===== config.mk =====
export PLATFORM = ihp-sg13g2
export DESIGN_NAME = irq_ctrl
export DESIGN_NICKNAME = d
export VERILOG_FILES = /design/src/rtl/irq_ctrl_pkg.sv /design/src/rtl/irq_ctrl_sync.sv /design/src/rtl/irq_ctrl.sv
export SDC_FILE = /design/constraint.sdc
export NUM_CORES = 1
export LEC_CHECK = 0
export BUFFER_PORTS_ARGS = -buffer_cell sg13g2_buf_4
export CAP_MARGIN = 20
export CORE_ASPECT_RATIO = 2
export CORE_MARGIN = 20
export CORE_UTILIZATION = 35
export CTS_BUF_LIST = sg13g2_buf_16
export CTS_CLUSTER_SIZE = 8
export DETAILED_ROUTE_END_ITERATION = 12
export GPL_TIMING_DRIVEN = 0
export PLACE_DENSITY = 0.61
export RECOVER_POWER = 100
export SYNTH_ARGS = -nofsm -noshare
export SYNTH_HDL_FRONTEND = slang
export SYNTH_HIERARCHICAL = 1
export SYNTH_SLANG_ARGS = --single-unit

===== constraint.sdc =====
create_clock -name clk -period 1.3 [get_ports clk]
set_input_delay 0.26 -clock clk [delete_from_list [all_inputs] [get_ports clk]]
set_output_delay 0.26 -clock clk [all_outputs]
set_load 0.05 [all_outputs]

===== src/rtl/irq_ctrl_pkg.sv =====
// Shared constants for the irq_ctrl interrupt controller.
// Register offsets, CTRL layout and sizing limits.
package irq_ctrl_pkg;

   localparam logic [2:0] IRQ_CTRL_REG_CTRL   = 3'd0;
   localparam logic [2:0] IRQ_CTRL_REG_STATE  = 3'd1;
   localparam logic [2:0] IRQ_CTRL_REG_MASK   = 3'd2;
   localparam logic [2:0] IRQ_CTRL_REG_SET    = 3'd3;
   localparam logic [2:0] IRQ_CTRL_REG_CLEAR  = 3'd4;
   localparam logic [2:0] IRQ_CTRL_REG_MODE   = 3'd5;
   localparam logic [2:0] IRQ_CTRL_REG_POL    = 3'd6;
   localparam logic [2:0] IRQ_CTRL_REG_VECTOR = 3'd7;

   localparam int IRQ_CTRL_CTRL_COR_BIT = 0;
   localparam int IRQ_CTRL_CTRL_GEN_BIT = 1;

   localparam int IRQ_CTRL_MAX_COUNT        = 32;
   localparam int IRQ_CTRL_VECTOR_VALID_BIT = 31;

   typedef struct packed {
      logic gen;
      logic cor;
   } irq_ctrl_ctrl_t;

endpackage


===== src/rtl/irq_ctrl_sync.sv =====
// Single-line multi-flop synchroniser with asynchronous clear.
// Brings one asynchronous event line into the clk domain.
module irq_ctrl_sync #(
   parameter int SYNC_STAGES = 2
) (
   input  logic clk,
   input  logic nrst,
   input  logic d_i,
   output logic q_o
);

   logic [SYNC_STAGES-1:0] sync_q;

   always_ff @(posedge clk or negedge nrst) begin
      if (!nrst) begin
         sync_q <= '0;
      end else begin
         sync_q <= {sync_q[SYNC_STAGES-2:0], d_i};
      end
   end

   assign q_o = sync_q[SYNC_STAGES-1];

endmodule


===== src/rtl/irq_ctrl.sv =====
// Parametrised interrupt controller with an 8-register window.
// Define IRQ_CTRL_VECTOR_EN to enable the VECTOR priority encoder.
module irq_ctrl
   import irq_ctrl_pkg::*;
#(
   parameter int         IRQ_COUNT   = 8,
   parameter int         SYNC_STAGES = 2,
   parameter logic [6:0] BASE_ADDR   = 7'h02
) (
   input  logic                 clk,
   input  logic                 nrst,
   input  logic [IRQ_COUNT-1:0] irq_lines,
   input  logic [6:0]           addr,
   input  logic [31:0]          wr_data,
   input  logic                 wr_en,
   input  logic                 rd_en,
   output logic [31:0]          rd_data,
   output logic                 irq_n,
   output logic [IRQ_COUNT-1:0] irq_pending
);

   localparam int N = IRQ_COUNT;

   irq_ctrl_ctrl_t ctrl_q, ctrl_d;
   logic [N-1:0]   mask_q, mask_d;
   logic [N-1:0]   mode_q, mode_d;
   logic [N-1:0]   pol_q, pol_d;
   logic [N-1:0]   pend_q, pend_d;
   logic [N-1:0]   prev_q;
   logic [N-1:0]   sync_w, line_w, ev_w;
   logic [N-1:0]   set_w, clr_w;
   logic [31:0]    rd_data_q, rd_data_d;
   logic [31:0]    vec_w;
   logic           irq_n_q, irq_n_d;
   logic [7:0]     rel_w;
   logic [2:0]     off_w;
   logic           in_win_w, wr_hit_w, rd_hit_w;
   logic           unused_w;

   assign unused_w = ^wr_data;

   for (genvar g = 0; g < N; g++) begin : g_sync
      irq_ctrl_sync #(
         .SYNC_STAGES(SYNC_STAGES)
      ) u_sync (
         .clk (clk),
         .nrst(nrst),
         .d_i (irq_lines[g]),
         .q_o (sync_w[g])
      );
   end

   // 8-bit subtraction so addresses below the base wrap out of range
   assign rel_w    = {1'b0, addr} - {1'b0, BASE_ADDR};
   assign in_win_w = (rel_w < 8'd8);
   assign off_w    = rel_w[2:0];
   assign wr_hit_w = wr_en & in_win_w;
   assign rd_hit_w = rd_en & in_win_w;

   assign line_w = sync_w ^ pol_q;
   assign ev_w   = (mode_q & line_w) | (~mode_q & line_w & ~prev_q);

`ifdef IRQ_CTRL_VECTOR_EN
   logic [N-1:0] act_w;
   assign act_w = pend_q & mask_q;

   always_comb begin
      vec_w = '0;
      for (int i = N - 1; i >= 0; i--) begin
         if (act_w[i]) begin
            vec_w[4:0]                       = 5'(i);
            vec_w[IRQ_CTRL_VECTOR_VALID_BIT] = 1'b1;
         end
      end
   end
`else
   assign vec_w = '0;
`endif

   always_comb begin
      ctrl_d = ctrl_q;
      mask_d = mask_q;
      mode_d = mode_q;
      pol_d  = pol_q;
      set_w  = '0;
      clr_w  = '0;
      if (wr_hit_w) begin
         unique case (off_w)
            IRQ_CTRL_REG_CTRL:  ctrl_d = wr_data[1:0];
            IRQ_CTRL_REG_MASK:  mask_d = wr_data[N-1:0];
            IRQ_CTRL_REG_SET:   set_w  = wr_data[N-1:0];
            IRQ_CTRL_REG_CLEAR: clr_w  = wr_data[N-1:0];
            IRQ_CTRL_REG_MODE:  mode_d = wr_data[N-1:0];
            IRQ_CTRL_REG_POL:   pol_d  = wr_data[N-1:0];
            default: ;
         endcase
      end
      // clear-on-read drops exactly the bits this read returns
      if (rd_hit_w && off_w == IRQ_CTRL_REG_STATE && ctrl_q.cor) begin
         clr_w = clr_w | pend_q;
      end
   end

   assign pend_d  = (pend_q & ~clr_w) | set_w | ev_w;
   assign irq_n_d = ~(ctrl_q.gen & |(pend_q & mask_q));

   always_comb begin
      rd_data_d = rd_data_q;
      if (rd_en) begin
         rd_data_d = '0;
         if (in_win_w) begin
            unique case (off_w)
               IRQ_CTRL_REG_CTRL:   rd_data_d = {30'd0, ctrl_q};
               IRQ_CTRL_REG_STATE:  rd_data_d = 32'(pend_q);
               IRQ_CTRL_REG_MASK:   rd_data_d = 32'(mask_q);
               IRQ_CTRL_REG_MODE:   rd_data_d = 32'(mode_q);
               IRQ_CTRL_REG_POL:    rd_data_d = 32'(pol_q);
               IRQ_CTRL_REG_VECTOR: rd_data_d = vec_w;
               default:             rd_data_d = '0;
            endcase
         end
      end
   end

   always_ff @(posedge clk or negedge nrst) begin
      if (!nrst) begin
         ctrl_q    <= '0;
         mask_q    <= '0;
         mode_q    <= '0;
         pol_q     <= '0;
         pend_q    <= '0;
         prev_q    <= '0;
         rd_data_q <= '0;
         irq_n_q   <= 1'b1;
      end else begin
         ctrl_q    <= ctrl_d;
         mask_q    <= mask_d;
         mode_q    <= mode_d;
         pol_q     <= pol_d;
         pend_q    <= pend_d;
         prev_q    <= line_w;
         rd_data_q <= rd_data_d;
         irq_n_q   <= irq_n_d;
      end
   end

   assign rd_data     = rd_data_q;
   assign irq_n       = irq_n_q;
   assign irq_pending = pend_q;

endmodule


===== ihp-sg13g2_excerpts/config.mk =====
# From ihp-sg13g2/config.mk (excerpt)
# A value set with ?= is a default, which the design's own settings replace.
export DONT_USE_CELLS += \
sg13g2_lgcp_1 \
sg13g2_sighold \
sg13g2_slgcp_1 \
sg13g2_dfrbp_2
export MIN_ROUTING_LAYER    ?= Metal2
export MAX_ROUTING_LAYER    ?= Metal5

===== ihp-sg13g2_excerpts/tech.lef =====
# From ihp-sg13g2/lef/sg13g2_tech.lef (excerpt)
LAYER Metal2
  TYPE ROUTING ;
  DIRECTION VERTICAL ;
  PITCH 0.48 ;
  WIDTH 0.20 ;
END Metal2
LAYER Metal3
  TYPE ROUTING ;
  DIRECTION HORIZONTAL ;
  PITCH 0.42 ;
  WIDTH 0.20 ;
END Metal3
LAYER Metal4
  TYPE ROUTING ;
  DIRECTION VERTICAL ;
  PITCH 0.48 ;
  WIDTH 0.20 ;
END Metal4
LAYER Metal5
  TYPE ROUTING ;
  DIRECTION HORIZONTAL ;
  PITCH 0.42 ;
  WIDTH 0.20 ;
END Metal5
# From ihp-sg13g2/lef/sg13g2_stdcell.lef (excerpt)
SITE CoreSite
  CLASS CORE ;
  SIZE 0.48 BY 3.78 ;
END CoreSite

===== ihp-sg13g2_excerpts/setRC.tcl =====
# From ihp-sg13g2/setRC.tcl (excerpt)
# Resistance in kohm and capacitance in pF, per um of wire. Final timing uses extracted values instead.
set_layer_rc -layer Metal2 -resistance 2.53519E-03 -capacitance 1.69121E-04
set_layer_rc -layer Metal3 -resistance 1.54329E-03 -capacitance 1.82832E-04
set_layer_rc -layer Metal4 -resistance 6.31424E-04 -capacitance 1.66454E-04
set_layer_rc -layer Metal5 -resistance 6.84051E-04 -capacitance 8.57431E-05
set_wire_rc -signal -resistance 2.07259E-03 -capacitance 1.73072E-04
set_wire_rc -clock -resistance 2.48603E-03 -capacitance 1.44812E-04

===== ihp-sg13g2_excerpts/cells.lib =====
/* An excerpt, not the whole library; the values are those that the flow read. It holds, for a
   selection of cell families, the type with the most total area after synthesis of the first run.
   Some cells of the worst setup path after synthesis of the first run are included. Some of that
   path's arcs have their delay table, in full. The other tables are samples, cut to their first
   index points. Other cells, attributes and tables are omitted. */
/* ihp-sg13g2/lib/sg13g2_stdcell_typ_1p20V_25C.lib */
library (sg13g2_stdcell_typ_1p20V_25C) {
  delay_model : table_lookup;
  capacitive_load_unit (1,pf);
  leakage_power_unit : "1pW";
  time_unit : "1ns";
  voltage_unit : "1V";
  input_threshold_pct_fall : 50;
  input_threshold_pct_rise : 50;
  nom_temperature : 25;
  nom_voltage : 1.2;
  output_threshold_pct_fall : 50;
  output_threshold_pct_rise : 50;
  slew_lower_threshold_pct_fall : 20;
  slew_lower_threshold_pct_rise : 20;
  slew_upper_threshold_pct_fall : 80;
  slew_upper_threshold_pct_rise : 80;
  operating_conditions (sg13g2_stdcell_typ_1p20V_25C) {
    process : 1;
    temperature : 25;
    voltage : 1.2;
  }
  power_lut_template (POWER_7x7ds1) {
    variable_1 : input_transition_time;
    variable_2 : total_output_net_capacitance;
  }
  lu_table_template (TIMING_DELAY_7x7ds1) {
    variable_1 : input_net_transition;
    variable_2 : total_output_net_capacitance;
  }
  power_lut_template (passive_POWER_7x1ds1) {
    variable_1 : input_transition_time;
  }
  cell (sg13g2_a22oi_1) {
    area : 10.8486;
    cell_leakage_power : 138.865;
    pin (Y) {
      direction : "output";
      function : "!((A1*A2)+(B1*B2))";
    }
    pin (A1) {
      direction : "input";
      capacitance : 0.00310361;
    }
    pin (A2) {
      direction : "input";
      capacitance : 0.00309569;
    }
    pin (B1) {
      direction : "input";
      capacitance : 0.00303787;
    }
    pin (B2) {
      direction : "input";
      capacitance : 0.00301539;
    }
  }
  cell (sg13g2_and4_1) {
    area : 14.5152;
    pin (X) {
      direction : "output";
      function : "(A*B*C*D)";
      timing () {
        related_pin : "C";
        timing_sense : positive_unate;
        timing_type : combinational;
        cell_rise (TIMING_DELAY_7x7ds1) {
          index_1 ("0.0186, 0.0966, 0.174, 0.3294, 0.6408, 1.263, 2.5074");
          index_2 ("0.001, 0.0234, 0.039, 0.0648, 0.108, 0.18, 0.3");
          values ( \
            "0.135677, 0.218892, 0.264012, 0.336482, 0.456441, 0.65585, 0.988265", \
            "0.163985, 0.247489, 0.292928, 0.36531, 0.48539, 0.684994, 1.01794", \
            "0.185561, 0.270213, 0.315775, 0.388469, 0.508559, 0.708161, 1.04128", \
            "0.219531, 0.307341, 0.353256, 0.42628, 0.546785, 0.74646, 1.07889", \
            "0.270197, 0.363509, 0.410133, 0.483019, 0.603446, 0.803371, 1.13614", \
            "0.337828, 0.445484, 0.495133, 0.56716, 0.688023, 0.887675, 1.21953", \
            "0.431613, 0.562597, 0.6174, 0.694354, 0.817206, 1.01706, 1.35046" \
          );
        }
      }
    }
    pin (A) {
      direction : "input";
      capacitance : 0.00236977;
    }
    pin (B) {
      direction : "input";
      capacitance : 0.00249579;
    }
    pin (C) {
      direction : "input";
      capacitance : 0.00249119;
    }
    pin (D) {
      direction : "input";
      capacitance : 0.00249915;
    }
  }
  cell (sg13g2_buf_1) {
    area : 7.2576;
    cell_leakage_power : 110.317;
    pin (X) {
      direction : "output";
      function : "A";
    }
    pin (A) {
      direction : "input";
      capacitance : 0.00226339;
    }
  }
  cell (sg13g2_buf_8) {
    area : 23.5872;
    pin (X) {
      direction : "output";
      function : "A";
      timing () {
        related_pin : "A";
        timing_sense : positive_unate;
        timing_type : combinational;
        cell_rise (TIMING_DELAY_7x7ds1) {
          index_1 ("0.0186, 0.0966, 0.174, 0.3294, 0.6408, 1.263, 2.5074");
          index_2 ("0.001, 0.1872, 0.312, 0.5184, 0.864, 1.44, 2.4");
          values ( \
            "0.0558704, 0.128711, 0.172578, 0.244419, 0.365035, 0.565099, 0.898737", \
            "0.0936785, 0.167695, 0.211413, 0.283443, 0.403843, 0.604508, 0.938082", \
            "0.118276, 0.194256, 0.23788, 0.309986, 0.430223, 0.630608, 0.964049", \
            "0.153844, 0.234287, 0.277558, 0.348997, 0.468887, 0.668695, 1.00243", \
            "0.202884, 0.292883, 0.335451, 0.406911, 0.526009, 0.725633, 1.05896", \
            "0.269509, 0.377137, 0.419155, 0.489546, 0.608051, 0.806617, 1.13888", \
            "0.359444, 0.487487, 0.536873, 0.606497, 0.725066, 0.923544, 1.25452" \
          );
        }
      }
    }
    pin (A) {
      direction : "input";
      capacitance : 0.00856578;
    }
  }
  cell (sg13g2_dfrbpq_1) {
    area : 48.9888;
    cell_leakage_power : 510.516;
    pin (Q) {
      direction : "output";
      function : "IQ";
    }
    pin (CLK) {
      direction : "input";
      capacitance : 0.00276968;
      internal_power () {
        rise_power (passive_POWER_7x1ds1) {
          index_1 ("0.0186, 0.0966");
          values ( \
            "0.0110468, 0.0106605" \
          );
        }
      }
    }
    pin (D) {
      direction : "input";
      capacitance : 0.00141962;
    }
    pin (RESET_B) {
      direction : "input";
      capacitance : 0.00508666;
    }
    ff (IQ,IQN) {
      clear : "RESET_B'";
      clocked_on : "CLK";
      next_state : "D";
    }
  }
  cell (sg13g2_mux2_1) {
    area : 18.144;
    cell_leakage_power : 246.339;
    pin (X) {
      direction : "output";
      function : "(!S*A0)+(S*A1)";
      internal_power () {
        related_pin : "S";
        rise_power (POWER_7x7ds1) {
          index_1 ("0.0186, 0.0966");
          index_2 ("0.001, 0.0234");
          values ( \
            "0.00907677, 0.00945737", \
            "0.00898543, 0.00934673" \
          );
        }
      }
    }
    pin (A0) {
      direction : "input";
      capacitance : 0.00278055;
    }
    pin (A1) {
      direction : "input";
      capacitance : 0.00288461;
    }
    pin (S) {
      direction : "input";
      capacitance : 0.00505031;
    }
  }
  cell (sg13g2_o21ai_1) {
    area : 9.072;
    cell_leakage_power : 126.64;
    pin (Y) {
      direction : "output";
      function : "!((A1+A2)*B1)";
    }
    pin (A1) {
      direction : "input";
      capacitance : 0.00337155;
    }
    pin (A2) {
      direction : "input";
      capacitance : 0.0033406;
    }
    pin (B1) {
      direction : "input";
      capacitance : 0.00320963;
    }
  }
}

-- The excerpt's cells in the synthesized netlist of the first run
- cells by type (cell type ; number ; area of all instances (um^2)):
    dfrbpq_1 ; 67 ; 3282.2
    mux2_1 ; 29 ; 526.2
    buf_1 ; 30 ; 217.7
    o21ai_1 ; 22 ; 199.6
    a22oi_1 ; 14 ; 151.9
    buf_8 ; 4 ; 94.3
    and4_1 ; 3 ; 43.5
    other types (23) ; 107 ; 1065.1
    all cells ; 276 ; 5580.6

-- Slew, load and delay along the worst setup path after synthesis of the first run
Ideal clock, no wire load.
- kind: input to register
- arrival at the input port: 0.2600 ns
- arcs (cell type ; pins ; edge in and out ; slew at the input (ns) ; fanout ; output load (pF) ; arc delay (ns) ; output arrival (ns)):
    buf_8 ; A -> X ; fall -> fall ; 0.0000 ; 9 ; 0.0269 ; 0.0633 ; 0.3233
    o21ai_1 ; A1 -> Y ; fall -> rise ; 0.0250 ; 2 ; 0.0056 ; 0.1018 ; 0.4251
    and4_1 ; C -> X ; rise -> rise ; 0.0924 ; 1 ; 0.0087 ; 0.1912 ; 0.6162
    buf_8 ; A -> X ; rise -> rise ; 0.0608 ; 9 ; 0.0273 ; 0.0867 ; 0.7030
    and4_1 ; D -> X ; rise -> rise ; 0.0289 ; 1 ; 0.0087 ; 0.1719 ; 0.8748
    buf_8 ; A -> X ; rise -> rise ; 0.0618 ; 8 ; 0.0408 ; 0.0925 ; 0.9674
    mux2_1 ; S -> X ; rise -> fall ; 0.0354 ; 1 ; 0.0014 ; 0.1470 ; 1.1144
- arrival: 1.1144 ns
- data required time: 1.1783 ns
- slack: 0.0639 ns

==> qor.csv, run 1 <==
metric;value;unit
TritonCTS buffer count;17;
hold slack;190;ps
htree depth;4;
grt ovf;0;
Synth area leader;dfrbpq_1;
# Taps;0;
Synth cell types;30;
drt initial violations;134;
largest family of logic cells by synthesized area;simple AND/OR/NAND/NOR gates;
Max Fanout on Critical Path;8;
Slew Limit Headroom;88.6;%
final setup violation count;0;
most frequent cell after synthesis;dfrbpq_1;
Max Cap Violations;0;
most used cell, CP;buf_8;
Post-synth top cells;dfrbpq_1 (67), buf_1 (30), mux2_1 (29), o21ai_1 (22);
antenna viol nets, final;0;
failing checks;max-fanout violations;
synthesized area per cell;20.2;µm²
largest net degree at the start of global routing;17;
DIE AREA;28300;µm²
Starting Density;36.1;%
measured slew at the worst slew-check pin;287;ps
first-pass GRT wire length;18.7;mm
top cells by area, synth;dfrbpq_1 (59%), mux2_1 (9.4%), buf_1 (3.9%);
CP cell instances;buf_8 > buf_2 > o21ai_1 > and4_1 > buf_8 > buf_8 > and4_1 > buf_8 > mux2_1;
critical path data arrival time;1350;ps
Tot Pwr;6.03;mW
critical path type;in2reg;
Static Leak;556;nW
routed via count;2398;
clk slew on worst S/H paths;20;ps
setup_tns;0;ps
die width;129;µm
clock root cell;buf_16;
Post-layout nets;436;
Sw Pwr;1.03;mW
unrepaired setup endpoints after global routing;yes;
Compound-Gate Fraction of Synth Area;8.83;%
WP data required;1390;ps
gpl congestion;0.537;
Avg Vias per Cell;6.06;
row cnt;46;
Fmax;795;MHz
crit path time final;1260;ps
sequential fraction of the synthesis area;58.8;%
PwrDens;825;nW/µm²
CTS Sinks;67;
post-synthesis mux area share;9.43;%
Core Util, Final;47.3;%
WL/cell;30.8;µm
Fin. Hold Viols;0;
Global Route Usage Sum;6.30;%
Worst setup EP type;flip-flop;
Final Cycle Share;96.8;%
IO Port Bufs;42;
number of remaining DRC errors;0;
CTS tree;built;
post-route insts no fill;396;
max-slew violation count;0;
max-fanout violation count;1;
final setup skew;8.02;ps
Crit path max-delay family;buffers and inverters;
XOR/XNOR Fraction of Synth Area;2.08;%
Final HPWL DP;9.60;mm
combinational power share;6.8;%
Seq cells post-synth;67;
Die H;219;µm
deepest clock path buffer count;2;
Area Overhead vs Synth;30.8;%
cells after synthesis;276;
Inserted Diodes;0;
startpoint types;input port;
Seq pwr share;49.2;%
post-synth top area share;58.8;%
Netlist Area Pre-Place;5580;µm²
Ports;92;
share of cells above drive strength 1;12.1;%
Post-synth top flop;dfrbpq_1;
initial antenna violation count;0;
TritonRoute pass-1 iters;4;
Metal4 WL;793;µm
status;finished, violations left;
Metal2 WL;6.41;mm
Placed Cells;362;
Switching Fraction;17.1;%
min-delay worst type;reg2reg;
Slowest-stage cell, CP;and4_1;
Worst-Skew Late Latency;210;ps
WL Metal3;5.00;mm
WP buf/inv;5;
number of global-route vias before repair;2524;
Internal;4.99;mW
final wirelength;12.2;mm
simple-gate share of the synthesized area;12.7;%
Syn. warnings;11;
Critical Path Max Stage Delay;180;ps
VDD IR max;5.59;mV
# fillers;905;
Placeable Area;15400;µm²
clock share of power;44.0;%
## path summary, 6_finish.rpt
| path | from | to | slack [ps] | cells past startpoint |
|---|---|---|---|---|
| worst max-delay path | addr[1] | mode_q[2]$_DFFE_PN0P_ | 40 | 9 |
| worst min-delay path | g_sync[5].u_sync/sync_q[0]$_DFF_PN0_ | g_sync[5].u_sync/sync_q[1]$_DFF_PN0_ | 190 | 0 |
| worst max register to register | ctrl_q[0]$_DFFE_PN0P_ | irq_pending[2]$_DFF_PN0_ | 390 | 5 |
| worst min register to register | g_sync[5].u_sync/sync_q[0]$_DFF_PN0_ | g_sync[5].u_sync/sync_q[1]$_DFF_PN0_ | 190 | 0 |
| max in group asynchronous | nrst | mask_q[1]$_DFFE_PN0P_ | 280 | 4 |
| min in group asynchronous | nrst | g_sync[4].u_sync/sync_q[0]$_DFF_PN0_ | 710 | 3 |
## power by group through the flow
stage	clock network, mW	logic [mW]	registers, mW
2_1_floorplan	0	0.252	2.98
3_3_place_gp	0	0.385	2.98
3_5_place_dp	0	0.409	2.98
4_1_cts	2.69	0.413	2.96
5_1_grt	2.78	0.449	2.97
6_report	2.65	0.411	2.96
## state kept, by name, summed over array words and instances (netlist names)
register              count
mode_q                    8
ctrl_q                    2
prev_q                    8
irq_n                     1
rd_data                   8
irq_pending               8
mask_q                    8
g_sync.u_sync/sync_q     16
pol_q                     8
## final cells by class
cell class | instances | area, µm² | area share (%)
sequential | 67 | 3280 | 45.0
clock buffer | 17 | 771 | 10.6
timing repair buffer | 67 | 713 | 9.77
clock inverter | 13 | 70.8 | 0.969
buffer | 37 | 348 | 4.77
inverter | 18 | 98.0 | 1.34
tie | 24 | 174 | 2.39
multi-input combinational | 153 | 1840 | 25.2
## worst register-to-register path: stages, from the launching register on
cell      delay (ps)
dfrbpq_1         190
nand2_1           60
or4_1            180
buf_1            190
nand2_1           90
o21ai_1           80
## per-layer routing
layer / track usage, % / part of all wire [%]
Metal2: 16.6 / 53
Metal3: 9.14 / 41
Metal4: 0.144 / 6.5
Metal5: 0 / 0
## stage by stage
step                      area [µm²]  setup WS [ps]
after global placement          6360           -199
after detailed placement        6510           -534
after global routing            7300          -7.70
final                           7300           42.1
after CTS                       7400           7.18
after floorplan                 5750           63.9
## cell families after synthesis
family                 count (synthesis)
AO/OA/AOI/OAI                         46
XOR/XNOR                               8
buffers and inverters                 55
flip-flops                            67
multiplexers                          29
other                                  1
AND/OR/NAND/NOR                       70
## cell usage in the layout (no fill, tap or decap), drive strengths merged, types with 2 or more instances in the layout
cell | Yosys | routed
o21ai | 22 | 22
a21o | 2 | 2
or4 | 2 | 2
nor3 | 10 | 10
nand2b | 8 | 8
xor2 | 8 | 8
nor2b | 2 | 2
dfrbpq | 67 | 67
and3 | 8 | 8
inv | 18 | 31
or3 | 3 | 3
nand2 | 18 | 18
a221oi | 8 | 8
and2 | 4 | 4
a22oi | 14 | 14
dlygate4sd2 | 0 | 9
buf | 37 | 112
and4 | 3 | 3
tielo | 1 | 24
nand4 | 7 | 7
mux2 | 29 | 29
## timing repair
action,CTS,global route
endpoints found under the setup margin,23,13
setup buffers,2,2
gates resized for setup,6,2
pin swaps,5,2
hold buffers,0,0
(Power assumes the default switching activity.)
==> inputs of run 2 (changes only) <==
--- a/config.mk
+++ b/config.mk
@@ -14,8 +14,10 @@
 export CTS_CLUSTER_SIZE = 8
 export DETAILED_ROUTE_END_ITERATION = 12
 export GPL_TIMING_DRIVEN = 0
+export MAX_ROUTING_LAYER = Metal4
 export PLACE_DENSITY = 0.61
 export RECOVER_POWER = 100
+export SETUP_SLACK_MARGIN = 0.05
 export SYNTH_ARGS = -nofsm -noshare
 export SYNTH_HDL_FRONTEND = slang
 export SYNTH_HIERARCHICAL = 1
==> run 2 against run 1 <==
The flow still finishes with violations (max-fanout violations). Cell count is 1.0% higher. First-iteration DRC count is 4.5% higher. Largest cell class unchanged. Register-to-register slack hardly changed.
==> qor.csv, run 2 (synthesis results as in run 1) <==
metric;value;unit
drt initial violations;140;
Static Leak;552;nW
Area Overhead vs Synth;32.0;%
row cnt;46;
RR Endpoint;irq_pending[2]$_DFF_PN0_;
initial antenna violation count;0;
Biggest register;g_sync.u_sync/sync_q;
Multi-input gate area;1840;µm²
Post-layout nets;440;
Internal;5.00;mW
commonest non-fill, non-tap cells in the layout;buf_1 (71), dfrbpq_1 (67), inv_1 (31);
htree depth;4;
clk slew on worst S/H paths;20;ps
max-fanout violation count;1;
max reg flops;16;
reg2reg start;ctrl_q[0]$_DFFE_PN0P_;
clock share of power;44.0;%
clock root cell;buf_16;
Metal4 WL;807;µm
most used cell, CP;buf_8;
VDD IR max;5.60;mV
Die H;219;µm
Slew Limit Headroom;88.1;%
failing checks;max-fanout violations;
Fin. Hold Viols;0;
critical path data arrival time;1320;ps
crit path time final;1230;ps
IO Port Bufs;42;
startpoint types;input port;
measured slew at the worst slew-check pin;298;ps
WP data required;1390;ps
CTS Sinks;67;
commonest non-fill, non-tap cell in the layout;buf_1;
CTS Hold Bufs;0;
grt ovf;0;
Ports;92;
critical path type;in2reg;
PwrDens;819;nW/µm²
DIE AREA;28300;µm²
first-pass GRT wire length;18.8;mm
unrepaired setup endpoints after global routing;no;
die width;129;µm
Sw Pwr;1.03;mW
WL Metal3;5.00;mm
Max Fanout on Critical Path;8;
gpl congestion;0.668;
final setup violation count;0;
Critical Path Max Stage Delay;170;ps
Slowest-stage cell, CP;buf_1;
Hold EP;g_sync[5].u_sync/sync_q[1]$_DFF_PN0_;
routed via count;2397;
Max Cap Violations;0;
Placed Cells;362;
Starting Density;36.1;%
status;finished, violations left;
CTS tree;built;
post-route insts no fill;400;
Worst-Skew Late Latency;210;ps
Inserted Diodes;0;
Core Util, Final;47.7;%
Switching Fraction;17.1;%
number of global-route vias before repair;2532;
antenna viol nets, final;0;
largest net degree at the start of global routing;17;
Worst setup EP type;flip-flop;
number of remaining DRC errors;0;
Placeable Area;15400;µm²
Metal2 WL;6.42;mm
# fillers;905;
combinational power share;6.9;%
Fmax;814;MHz
max-slew violation count;0;
TritonRoute pass-1 iters;4;
final wirelength;12.2;mm
worst reg-to-reg path cell count;5;
CP cell instances;buf_4 > buf_8 > buf_1 > nor2b_2 > buf_2 > inv_1 > nor3_2 > buf_8 > mux2_1;
R2R setup slack;390;ps
Global Route Usage Sum;8.69;%
register area;3280;µm²
deepest clock path buffer count;2;
hold_sp;g_sync[5].u_sync/sync_q[0]$_DFF_PN0_;
highest layer used for signal routing;Metal4;
Final Cycle Share;94.5;%
WL/cell;30.6;µm
# Taps;0;
min-delay worst type;reg2reg;
Worst Hold Depth;0;
Avg Vias per Cell;5.99;
Seq pwr share;49.1;%
final setup skew;7.14;ps
Final HPWL DP;9.60;mm
share of cells above drive strength 1;12.0;%
TritonCTS buffer count;17;
## run 2: cell types whose count changed in the layout (fill, tap and decap cells not counted), sizes merged
cell / before / now
buf: 112 / 116
## run 2: area by class of cell
type                       count  area share (%)
sequential                    67            44.6
multi-input combinational    153            25.0
timing repair buffer          71            10.6
clock buffer                  17            10.5
buffer                        37            4.73
tie                           24            2.36
inverter                      18            1.33
clock inverter                13           0.961
## run 2: worst max path at each step
| stage | from | endpoint | slack, ps | depth (start not counted) |
|---|---|---|---|---|
| after floorplan | addr[1] | mode_q[3]$_DFFE_PN0P_ | 60 | 7 |
| after global placement | addr[2] | mask_q[3]$_DFFE_PN0P_ | -200 | 6 |
| after detailed placement | addr[2] | mask_q[3]$_DFFE_PN0P_ | -530 | 8 |
| after CTS | addr[2] | ctrl_q[0]$_DFFE_PN0P_ | 70 | 7 |
| after global routing | addr[1] | rd_data[0]$_DFFE_PN0P_ | 30 | 9 |
| final | addr[2] | mask_q[1]$_DFFE_PN0P_ | 70 | 9 |
## run 2: worst max-delay path, delay by kind of cell
kind / cells / cell delay, ps
buffers and inverters: 6 / 650
multiplexers: 1 / 160
AND/OR/NAND/NOR: 2 / 250
## run 2: through the flow
step	power, mW	hold WS, ps	TNS (ps)	area (µm²)	setup WS, ps
after floorplan	3.23	184	0	5750	63.9
after global placement	3.37	184	-1890	6360	-199
after detailed placement	3.39	184	-11920	6510	-534
after CTS	6.07	101	0	7430	65.5
after global routing	6.21	191	0	7370	34.0
final	6.03	190	0	7370	71.9
## run 2: what timing repair did
| item | CTS | global route |
|---|---|---|
| setup endpoints to repair | 24 | 14 |
| setup buffers | 3 | 5 |
| resized for setup | 9 | 3 |
| pin swaps | 5 | 2 |
## run 2: routing by layer
metal,GRT usage (%),vias to the layer above
Metal1,-,1228
Metal2,16.8,1093
Metal3,9.14,76
Metal4,0,0
Metal5,-,-
## run 2: power by group through the flow
stage / clock [mW] / sequential, mW / combinational (mW)
after floorplan: 0 / 2.98 / 0.252
after global placement: 0 / 2.98 / 0.385
after detailed placement: 0 / 2.98 / 0.409
after CTS: 2.69 / 2.96 / 0.415
after global routing: 2.78 / 2.97 / 0.454
final: 2.65 / 2.96 / 0.415
==> inputs of run 3 (changes only) <==
--- a/config.mk
+++ b/config.mk
@@ -10,7 +10,7 @@
 export CORE_ASPECT_RATIO = 2
 export CORE_MARGIN = 20
 export CORE_UTILIZATION = 35
-export CTS_BUF_LIST = sg13g2_buf_16
+export CTS_BUF_LIST = sg13g2_buf_8
 export CTS_CLUSTER_SIZE = 8
 export DETAILED_ROUTE_END_ITERATION = 12
 export GPL_TIMING_DRIVEN = 0
==> run 3 against run 2 <==
The flow still finishes with violations (max-fanout violations). Register-to-register slack is essentially flat. Sequential power is essentially flat. Cell count shrank 0.50%. Largest power group unchanged. Sequential share of layout area grew 2.4 points. Critical path type unchanged. Non-clock buffer count shrank 2.
==> qor.csv, run 3 (synthesis results as in run 1) <==
metric;value;unit
Fmax;820;MHz
IO Port Bufs;42;
crit path time final;1220;ps
max reg flops;16;
commonest non-fill, non-tap cell in the layout;buf_1;
Worst Hold Depth;0;
clk slew on worst S/H paths;30;ps
clock root cell;buf_8;
antenna viol nets, final;0;
# fillers;935;
share of cells above drive strength 1;11.8;%
GR Layer Usage Metal2;16.6;%
grt ovf;0;
Final Cycle Share;93.8;%
hold_sp;g_sync[5].u_sync/sync_q[0]$_DFF_PN0_;
status;finished, violations left;
Avg Vias per Cell;6.01;
WP data required;1400;ps
Placeable Area;15400;µm²
final setup skew;5.60;ps
VDD IR max;3.77;mV
CTS tree;built;
DIE AREA;28300;µm²
reg2reg start;ctrl_q[0]$_DFFE_PN0P_;
Max Fanout on Critical Path;8;
number of remaining DRC errors;0;
Worst-Skew Late Latency;230;ps
Area Overhead vs Synth;25.1;%
Inserted Diodes;0;
CTS Sinks;67;
critical path type;in2reg;
TritonCTS buffer count;17;
PwrDens;709;nW/µm²
setup_tns;0;ps
deepest clock path buffer count;2;
max-fanout violation count;1;
WL/cell;30.6;µm
Starting Density;36.1;%
Fin. Hold Viols;0;
Max Cap Violations;0;
Static Leak;564;nW
fin worst setup slack;81.0;ps
Ports;92;
routed via count;2393;
number of global-route vias before repair;2523;
drt initial violations;146;
initial antenna violation count;0;
row cnt;46;
first-pass GRT wire length;18.7;mm
DP Worst Slack;-534;ps
max-slew violation count;0;
Biggest register;g_sync.u_sync/sync_q;
critical path data arrival time;1320;ps
die width;129;µm
Worst setup EP type;flip-flop;
Tot Pwr;4.95;mW
hold slack;192;ps
Hold EP;g_sync[5].u_sync/sync_q[1]$_DFF_PN0_;
# Taps;0;
measured slew at the worst slew-check pin;294;ps
min-delay worst type;reg2reg;
Core Util, Final;45.2;%
Metal3 Use GR;8.98;%
Post-layout nets;438;
startpoint types;input port;
final wirelength;12.2;mm
RR Endpoint;irq_pending[2]$_DFF_PN0_;
Die H;219;µm
unrepaired setup endpoints after global routing;no;
largest net degree at the start of global routing;17;
final setup violation count;0;
gpl congestion;0.668;
Slew Limit Headroom;88.3;%
htree depth;4;
CTS Hold Bufs;0;
GR Util Metal4;0;%
worst reg-to-reg path cell count;5;
Global Route Usage Sum;8.57;%
commonest non-fill, non-tap cells in the layout;buf_1 (69), dfrbpq_1 (67), inv_1 (31);
Final HPWL DP;9.60;mm
failing checks;max-fanout violations;
GRT Max-Usage Layer;Metal2;
TritonRoute pass-1 iters;4;
R2R setup slack;390;ps
[run 3: cell types whose count changed in the layout (fill, tap and decap cells not counted), sizes merged]
| cell | before | now |
|---|---|---|
| buf | 116 | 114 |
[run 3: routing by layer]
layer	wire length [µm]	vias up	part of all wire (%)
Metal1	-	1217	-
Metal2	6370	1086	52
Metal4	792	0	6.5
Metal5	0	-	0
Metal3	5040	90	41
[run 3: cell type report]
type,instances,area [µm²],share of cell area [%]
flip-flops and latches,67,3280,47.0
multi-input cells,153,1840,26.3
repair buffers,69,769,11.0
clock buffers,17,401,5.74
plain buffers,37,348,4.99
tie cells,24,174,2.49
inverters,18,98.0,1.40
clock inverters,13,70.8,1.01
[run 3: power by group]
group | internal [mW] | switching (mW)
Combinational | 0.173 | 0.241
Clock | 0.979 | 0.595
Sequential | 2.91 | 0.0518
Total | 4.06 | 0.888
[run 3: what timing repair did]
item | CTS | global route
resized for setup | 8 | 4
setup buffers | 2 | 4
setup endpoints to repair | 24 | 22
pin swaps | 5 | 4
[run 3: worst max path at each step]
stage          startpoint                      to  slack [ps]  depth (start not counted)
2_1_floorplan     addr[1]   mode_q[3]$_DFFE_PN0P_          60                          7
3_3_place_gp      addr[2]   mask_q[3]$_DFFE_PN0P_        -200                          6
3_5_place_dp      addr[2]   mask_q[3]$_DFFE_PN0P_        -530                          8
4_1_cts           addr[2]   mask_q[3]$_DFFE_PN0P_          50                          9
5_1_grt           addr[1]  rd_data[2]$_DFFE_PN0P_          40                          9
6_report          addr[1]   mode_q[4]$_DFFE_PN0P_          80                          9
[run 3: through the flow]
step	cell area, µm²	instances
after CTS	7050	394
after detailed placement	6510	362
after floorplan	5750	299
final	6980	398
after global placement	6360	341
after global routing	6980	398
[run 3: critical path, cell delays in order]
cell and delay (ps):
buf_8 60, buf_8 80, o21ai_1 130, and4_1 200
buf_8 90, buf_16 70, and4_1 170, buf_8 110
mux2_1 160
